### config.mk
export PLATFORM = asap7
export DESIGN_NAME = tiled_sprite_anim
export DESIGN_NICKNAME = d
export VERILOG_FILES = /design/src/rtl/tiled_sprite_anim.sv
export SDC_FILE = /design/constraint.sdc
export NUM_CORES = 1
export LEC_CHECK = 0
export BUFFER_PORTS_ARGS = -buffer_cell BUFx2_ASAP7_75t_R
export CAP_MARGIN = 15
export CORE_ASPECT_RATIO = 1.75
export CORE_UTILIZATION = 45
export CORNER = WC
export CTS_BUF_LIST = BUFx2_ASAP7_75t_R BUFx4_ASAP7_75t_R BUFx8_ASAP7_75t_R
export CTS_CLUSTER_DIAMETER = 10
export DETAILED_ROUTE_END_ITERATION = 10
export MAX_ROUTING_LAYER = M5
export PLACE_DENSITY = 0.73
export SLEW_MARGIN = 15
export SYNTH_ARGS = -nofsm -noshare
export SYNTH_HDL_FRONTEND = slang
export SYNTH_SLANG_ARGS = --single-unit
export TNS_END_PERCENT = 1
### constraint.sdc
# times in ps, capacitances in fF
create_clock -name clk -period 745 [get_ports clk]
set_input_delay 0 -clock clk [delete_from_list [all_inputs] [get_ports clk]]
set_output_delay 0 -clock clk [all_outputs]
set_load 5 [all_outputs]
### src/rtl/tiled_sprite_anim.sv
// tiled_sprite_anim: animated tiled background source with scroll, mirroring and a two-stage lookup
module tiled_sprite_anim #(
  parameter int X_OFFSET    = 0,
  parameter int Y_OFFSET    = 0,
  parameter int CANVAS_W    = 160,
  parameter int CANVAS_H    = 120,
  parameter int TW_LOG2     = 3,
  parameter int TH_LOG2     = 3,
  parameter int FR_LOG2     = 2,
  parameter int PAL_W       = 4,
  parameter int TRANSPARENT = 15,
  parameter int ANIM_PERIOD = 8
) (
  input  logic                                 clk,
  input  logic                                 rst,
  input  logic [9:0]                           x,
  input  logic [9:0]                           y,
  input  logic                                 frame_start,
  input  logic [TW_LOG2-1:0]                   scroll_x,
  input  logic [TH_LOG2-1:0]                   scroll_y,
  input  logic                                 mirror_x,
  input  logic                                 mirror_y,
  input  logic                                 anim_en,
  input  logic                                 wr_en,
  input  logic [FR_LOG2+TH_LOG2+TW_LOG2-1:0]   wr_addr,
  input  logic [PAL_W-1:0]                     wr_data,
  output logic [FR_LOG2-1:0]                   cur_frame,
  output logic [PAL_W-1:0]                     paletteIndex,
  output logic                                 valid
);
  localparam int AW = FR_LOG2 + TH_LOG2 + TW_LOG2;
  localparam int CW = ANIM_PERIOD > 1 ? $clog2(ANIM_PERIOD) : 1;
  logic [PAL_W-1:0]   mem [2**AW];
  logic [TW_LOG2-1:0] sx, col_raw, col;
  logic [TH_LOG2-1:0] sy, row_raw, row;
  logic               mx, my, inb, inb_s1;
  logic [CW-1:0]      cnt;
  logic [9:0]         xo, yo;
  logic [AW-1:0]      addr_s1;
  logic [PAL_W-1:0]   rd;
  // Stage-1 coordinate math: offset, bounds test, scrolled and mirrored tile position
  always_comb begin
    xo      = x + 10'(X_OFFSET);
    yo      = y + 10'(Y_OFFSET);
    inb     = ({1'b0, xo} < 11'(CANVAS_W)) && ({1'b0, yo} < 11'(CANVAS_H));
    col_raw = xo[TW_LOG2-1:0] + sx;
    row_raw = yo[TH_LOG2-1:0] + sy;
    col     = mx ? ~col_raw : col_raw;
    row     = my ? ~row_raw : row_raw;
  end
  assign rd = mem[addr_s1];
  // Shadow registers latch at frame_start; animation frame steps every ANIM_PERIOD frames
  always_ff @(posedge clk or posedge rst) begin
    if (rst) begin
      sx        <= '0;
      sy        <= '0;
      mx        <= 1'b0;
      my        <= 1'b0;
      cnt       <= '0;
      cur_frame <= '0;
    end else if (frame_start) begin
      sx <= scroll_x;
      sy <= scroll_y;
      mx <= mirror_x;
      my <= mirror_y;
      if (anim_en) begin
        cnt       <= (cnt == CW'(ANIM_PERIOD - 1)) ? '0 : cnt + 1'b1;
        cur_frame <= (cnt == CW'(ANIM_PERIOD - 1)) ? cur_frame + 1'b1 : cur_frame;
      end
    end
  end
  // Two-stage lookup: register address and bounds, then memory read and transparency test
  always_ff @(posedge clk or posedge rst) begin
    if (rst) begin
      addr_s1      <= '0;
      inb_s1       <= 1'b0;
      paletteIndex <= '0;
      valid        <= 1'b0;
    end else begin
      addr_s1      <= {cur_frame, row, col};
      inb_s1       <= inb;
      paletteIndex <= rd;
      valid        <= inb_s1 && (rd != PAL_W'(TRANSPARENT));
    end
  end
  // Pattern memory write port; a same-edge read sees the old contents
  always_ff @(posedge clk) begin
    if (wr_en) mem[wr_addr] <= wr_data;
  end
endmodule

==> results of run 1 <==
synthesized netlist by cell type, types with 12 or more instances:
| library cell | number | area, um2 |
|---|---|---|
| XNOR2x2 | 12 | 1.92 |
| OR2x2 | 118 | 10.3 |
| AO21x1 | 1263 | 110 |
| NOR2x1 | 1043 | 91.2 |
| DFFASRHQNx1 | 27 | 10.2 |
| AO221x1 | 26 | 3.79 |
| INVx1 | 239 | 10.5 |
| OR3x1 | 68 | 5.95 |
| DFFHQNx1 | 1024 | 299 |
| BUFx2 | 401 | 29.2 |
| AND2x2 | 360 | 31.5 |
| OA21x2 | 86 | 8.78 |
| OA33x2 | 24 | 3.50 |
| AOI21x1 | 31 | 3.62 |
| BUFx3 | 43 | 3.76 |
| AND3x1 | 131 | 11.5 |
| OAI22x1 | 20 | 2.92 |
| OA211x2 | 301 | 35.1 |
| NAND2x1 | 309 | 27.0 |
| OAI21x1 | 45 | 5.25 |
| AOI211x1 | 58 | 10.1 |
per-layer routing:
metal  vias up  track usage [%]
M7           -                -
M6           0                -
M5           0             2.72
M4         263             1.93
M3        2871             27.7
M2       27900             24.4
M1       19100                -
registers in the layout (all words and copies together), names as in the netlist:
register,flops
paletteIndex,4
sx,3
mem,1024
mx,1
my,1
inb_s1,1
addr_s1,8
valid,1
cur_frame,2
cnt,3
sy,3
kinds of logic (layout without fill, tap and decap cells):
kind of cell	count (synthesis)	count (layout)	share of synthesized area [%]
adders and majority gates	2	2	0.0564
xor gates and xnor gates	15	15	0.332
buffers and inverters	691	755	6.15
and+or+nand+nor	2050	2050	24.9
other	1	27	0.00604
DFF	1051	1051	42.7
AOI/OAI and AO/OA	1879	1879	25.9
area by class of cell:
cell class	instances	share of cell area, %
multi-input cells	3946	48.6
flip-flops and latches	1051	40.5
repair buffers	308	3.61
clock inverters	22	0.187
clock buffers	184	3.69
well taps	491	1.88
tie cells	27	0.155
inverters	241	1.41
power breakdown:
group          switching, mW  total [mW]  internal [mW]
combinational          0.592        1.13          0.537
clock                  0.460        1.02          0.557
sequential            0.0879        1.59           1.50
worst reg2reg max path, stage by stage, from the launching register on:
cell         delay (ps)
DFFASRHQNx1         106
BUFx6f               48
BUFx6f               46
BUFx6f               64
OR2x2                79
OA211x2              57
AOI211x1             24
OA33x2               47
AO21x1               35
AOI211x1             48
OR3x1                74
AO22x1               53
OA31x2               38
worst max-delay path by stage:
stage	depth (start not counted)	from	end	slack [ps]
floorplan	12	addr_s1[0]	valid	141
global placement	12	addr_s1[1]	valid	46
detailed placement	10	addr_s1[0]	valid	50
CTS	12	addr_s1[1]	valid	46
global route	12	addr_s1[0]	valid	20
finish	12	addr_s1[0]	valid	18
metrics by stage:
step                      hold WS, ps  std cells
after CTS                       0.156       6270
after global routing             1.38       6270
after floorplan                  14.8       5715
after global placement           39.9       5954
final                            12.6       6270
after detailed placement         40.3       5954
==> results by group, run 1 <==
Clock network
  • Max clock buf depth: 3
  • CTS tree: done
  • CTS Root Cell: BUFx8
  • Clk slew on worst S/H paths: about 24 ps
  • Skew-Pair Late Insertion Delay: between 100 and 150 ps
  • Clk sinks: approximately 1,100
  • Hold buffers post-CTS: 110
  • Setup repair bufs after CTS: 0
  • H-tree levels: 3
  • CTS buffer count: 110

Yosys
  • Post-synthesis cell area: 724 um2
  • Number of distinct library cells after synthesis: 43
  • Primary FF master, synth: DFFHQNx1
  • Post-synthesis cell count: roughly 5,700
  • Synthesis Warnings: 1
  • Yosys reg bits: 1,051
  • Syn_area_per_cell: roughly 0.13 um2
  • Post-synthesis sequential area ratio: between 40% and 50%
  • Async S/R FF share, synth: between 2 and 3%

Min path
  • Worst Hold Path EP: mem[6][1]
  • Min-delay worst type: primary input to flip-flop
  • Hold path depth: 4
  • Hold path start: wr_data[1]

Timing
  • Final worst-path cycle share: ~98%
  • Slew headroom: 17.6%
  • Slack of the critical path: approximately 18 ps
  • Tmin final: a little over 700 ps
  • Fmax: 1380 MHz
  • Hold Violations, Final: 0
  • Setup violators final: 0
  • Worst Skew: between 9 and 10 ps
  • Unrepaired setup endpoints after global routing: false
  • Worst-Margin Slew: around 260 ps
  • Max-slew violation count: 0
  • Setup TNS: 0 ps

Placed design
  • Gp weighted congestion: between 0.6 and 0.7
  • Area of placed instances: 725 um2
  • Hpwl dp: roughly 11,000 um
  • Pre-CTS setup slack: roughly 50 ps
  • Number of port buffers: 49

Route
  • Routed M2 length: slightly below 6000 um
  • M3 routed WL: around 9900 um
  • Via density per instance: 8.00
  • Final ANT Viol Nets: 0
  • Initial DRT Pass Iterations: 5
  • M4 WL post-DR: between 1500 and 2000 um
  • # DRC: 0
  • Iter 0 DRT Violations: ~1,200
  • Wirelength per Cell: ~2.9 um
  • Uppermost routed layer: M5
  • Final wirelength: 18,000 um
  • Via count: 50,100

Power and ir drop
  • Total chip power: approximately 3.7 mW
  • VDD IR max: roughly 1.9 mV
  • PwrDens: 4910 mW/mm2
  • Lkg Pwr: approximately 9000 nW

Setup path
  • Crit. End Element: flip-flop
  • Reg-to-reg slack, setup: 18 ps
  • Slowest stage delay, CP: 106 ps
  • Startpoint Class: flip-flop
  • Worst path arrival time: 866 ps
  • Required @ worst endpoint: around 900 ps
  • Crit path buf inv count: 3
  • Crit Reg-Reg Endpoint: valid
  • Critical-path maximum fanout: roughly 40
  • CP delay by family, top: compound AO/OA/AOI/OAI gates
  • Kind of critical path: flip-flop to flip-flop
  • R2R Path Start: addr_s1[0]
  • CP Cell Sequence: BUFx6f, BUFx6f, BUFx6f, OR2x2, OA211x2, AOI211x1, OA33x2, AO21x1, AOI211x1, OR3x1, AO22x1, OA31x2
  • CP max stage cell: DFFASRHQNx1
  • R2r worst-path depth: 12
  • Most frequent CP cell: BUFx6f

Floorplan
  • DIE AREA: 0.00178 mm2
  • Core area: 0.00160 mm2
  • Initial core utilization: between 40% and 50%
  • Die height: between 50 and 60 um
  • Num ports: 52
  • Chip Width: about 32 um
  • Rows: between 150 and 200

Run
  • # Max-Cap Violations: 0

Cells and area
  • Commonest cells after routing, fill and taps aside: 1,263 x AO21x1, 1,043 x NOR2x1, 1,024 x DFFHQNx1, 360 x AND2x2, 309 x NAND2x1
  • Area of the multi-input gates: 371 um2
  • Fillers: around 7,700
  • Final net count: approximately 5,700
  • Commonest non-fill, non-tap cell in the layout: AO21x1
  • # diodes: 0
  • Area Growth Syn to Fin: 5.36%
  • Reg area: about 310 um2
  • Design Area, Final: roughly 760 um2
  • Final core utilization: between 40 and 50%
  • Share of post-route cells with drive strength above 1: roughly a quarter

GRT
  • Largest net degree at the start of global routing: 85
  • Vias in the first global route: about 45,000
  • Tot GR Track Use: between 10% and 20%
  • Global-route wire length before repair: about 26,000 um
  • Congestion Overflow GR: 0

Status
  • Status: complete, no violations
(Power assumes the default switching activity.)
==> run 2, diff against run 1 <==
CELL_PAD_IN_SITES_DETAIL_PLACEMENT = 0   (was default)
CELL_PAD_IN_SITES_GLOBAL_PLACEMENT = 1   (was default)
PLACE_DENSITY = 0.85   (was 0.73)
==> run 2 against run 1 <==
Effect of this change:
- critical path type unchanged
- flip-flop and latch count stayed put
- largest power group unchanged
- cell count down 0.21%
- non-clock buffer count decreased by 2
- largest cell class unchanged
==> results by group, run 2 (synthesis results as in run 1) <==
Cells and area
  • Commonest non-fill, non-tap cell in the layout: AO21x1
  • Area Growth Syn to Fin: 5.27% (about the same)
  • Most flops, register: mem
  • Share of post-route cells with drive strength above 1: 24.8% (-0.19 points)
  • Final net count: 5,733 (+0.017%)
  • Post-Layout Cell Count: 6,257 (-0.21%)
  • Max reg flops: 1,024 (unchanged)
  • Regs by FF count: mem: 1024 flops, addr_s1: 8 flops, paletteIndex: 4 flops
  • # diodes: 0 (unchanged)
  • Commonest cells after routing, fill and taps aside: 1,263 x AO21x1, 1,043 x NOR2x1, 1,024 x DFFHQNx1, 360 x AND2x2, 309 x NAND2x1

Timing
  • Final worst-path cycle share: 95.6% (-1.9 points)
  • Tmin final: 713 ps (-14.0 ps)
  • Worst Skew: 12.2 ps (+3.04 ps)
  • Hold Violations, Final: 0 (unchanged)
  • Worst-Margin Slew: 256 ps (-7.38 ps)
  • Fmax: 1400 MHz (+2.0%)
  • Setup TNS: 0 ps (unchanged)
  • Unrepaired setup endpoints after global routing: false
  • Max-slew violation count: 0 (unchanged)
  • Setup violators final: 0 (unchanged)
  • Slew headroom: 19.9% (+2.3 points)

Route
  • # DRC: 0 (unchanged)
  • Wirelength per Cell: 2.91 um (+1.4%)
  • Initial DRT Pass Iterations: 4 (-1)
  • Iter 0 DRT Violations: 1,129 (-5.2%)
  • Final ANT Viol Nets: 0 (unchanged)
  • Final wirelength: 18,200 um (+1.2%)
  • Via density per instance: 8.01 (+0.24%)
  • Via count: 50,100 (+0.034%)

Setup path
  • Worst path arrival time: 825 ps (-41 ps)
  • Startpoint Class: flip-flop
  • Critical-path maximum fanout: 30 (-27%)
  • Crit. End Element: flip-flop
  • Required @ worst endpoint: 858 ps (-26 ps)
  • Kind of critical path: flip-flop to flip-flop

Floorplan
  • Num ports: 52 (unchanged)
  • Die height: 55.1 um (unchanged)
  • Rows: 196 (unchanged)
  • Chip Width: 32.3 um (unchanged)
  • Initial core utilization: 45.2% (unchanged)
  • Core area: 0.00160 mm2 (unchanged)
  • DIE AREA: 0.00178 mm2 (unchanged)

Placed design
  • Hpwl dp: 11,600 um (+1.0%)
  • Dpl cells: 5,939 (-0.25%)
  • Gp weighted congestion: 0.672 (-1.1%)
  • Number of port buffers: 49 (unchanged)

Power and ir drop
  • Clock group share of total power: 27.3% (about the same)
  • Internal power: 2.60 mW (+0.28%)
  • NetSw: 1.14 mW (-0.35%)
  • PwrDens: 4920 mW/mm2 (+0.17%)
  • Lkg Pwr: 8960 nW (about the same)
  • Sw Share: 30.3% (-0.13 points)
  • Combinational power share: 30.2% (about the same)
  • VDD IR max: 2.00 mV (+4.7%)
  • Reg power frac: 42.5% (about the same)

GRT
  • Congestion Overflow GR: 0 (unchanged)
  • Vias in the first global route: 44,600 (+0.054%)
  • Global-route wire length before repair: 26,400 um (+0.87%)
  • Largest net degree at the start of global routing: 80 (-5.9%)
  • Tot GR Track Use: 15.6% (+0.21 points)

Run
  • # Max-Cap Violations: 0 (unchanged)

Clock network
  • CTS tree: done
  • H-tree levels: 3 (unchanged)
  • Clk slew on worst S/H paths: 23 ps (about the same)
  • Clk sinks: 1,051 (unchanged)
  • Skew-Pair Late Insertion Delay: 147 ps (about the same)
  • Max clock buf depth: 3 (unchanged)
  • CTS Root Cell: BUFx8
  • CTS buffer count: 113 (+2.7%)

Min path
  • Min-delay worst type: primary input to flip-flop

Status
  • Status: complete, no violations
run 2: worst paths after layout:
check                       startpoint         endpoint  slack [ps]  cells after the start
setup / recovery            addr_s1[1]            valid          32                     11
hold / removal              wr_data[2]       mem[21][2]          15                      4
setup reg to reg            addr_s1[1]            valid          32                     11
hold reg to reg            mem[195][2]      mem[195][2]          79                      1
max in group asynchronous          rst  paletteIndex[3]         650                      7
min in group asynchronous          rst           cnt[0]          40                      7
run 2: area by class of cell:
cell class              count  area (um2)
tie cells                  27        1.18
well taps                 491        14.3
repair buffers            306        27.0
clock buffers             181        28.6
flip-flops and latches   1051         309
fillers                  7808         841
multi-input cells        3946         371
clock inverters            14       0.875
inverters                 241        10.8
run 2: critical path, stage by stage, from the launching register on:
cell         delay, ps
DFFASRHQNx1         94
BUFx3               50
BUFx5               68
BUFx5               77
OA211x2             52
AOI211x1            20
OR3x1               53
AO33x2              59
OA21x2              47
AOI221x1            44
AO22x1              54
OA31x2              40
run 2: power by group through the flow:
| stage | combinational [mW] | clock [mW] | sequential (mW) |
|---|---|---|---|
| after detailed placement | 1.10 | 0 | 1.63 |
| after CTS | 1.12 | 1.03 | 1.59 |
| after global placement | 1.10 | 0 | 1.63 |
| final | 1.13 | 1.02 | 1.59 |
| after global routing | 1.17 | 1.07 | 1.60 |
| after floorplan | 0.917 | 0 | 1.62 |
run 2: per-layer routing:
layer	routed length [um]	GRT usage, %	up-vias
M5	552	2.64	0
M6	0	-	0
M3	10100	28.5	2812
M2	6020	24.6	27900
M7	0	-	-
M1	-	-	19100
M4	1550	1.71	316
run 2: metrics by stage:
step / power (mW) / setup slack (ps) / hold slack [ps] / utilization [%] / instance area, um2
detailed placement: 2.74 / 50.3 / 40.1 / 45.1 / 723
CTS: 3.74 / 39.2 / 0.308 / 47.5 / 762
global route: 3.84 / 23.0 / 4.91 / 47.5 / 762
finish: 3.75 / 32.4 / 14.6 / 47.5 / 762
floorplan: 2.54 / 141 / 14.8 / - / 725
global placement: 2.73 / 48.6 / 39.8 / 45.1 / 723
run 2: repair_timing:
action,CTS,global route
hold buffers,121,2
setup buffers,0,0
hold endpoints to repair,371,2
setup endpoints to repair,0,0
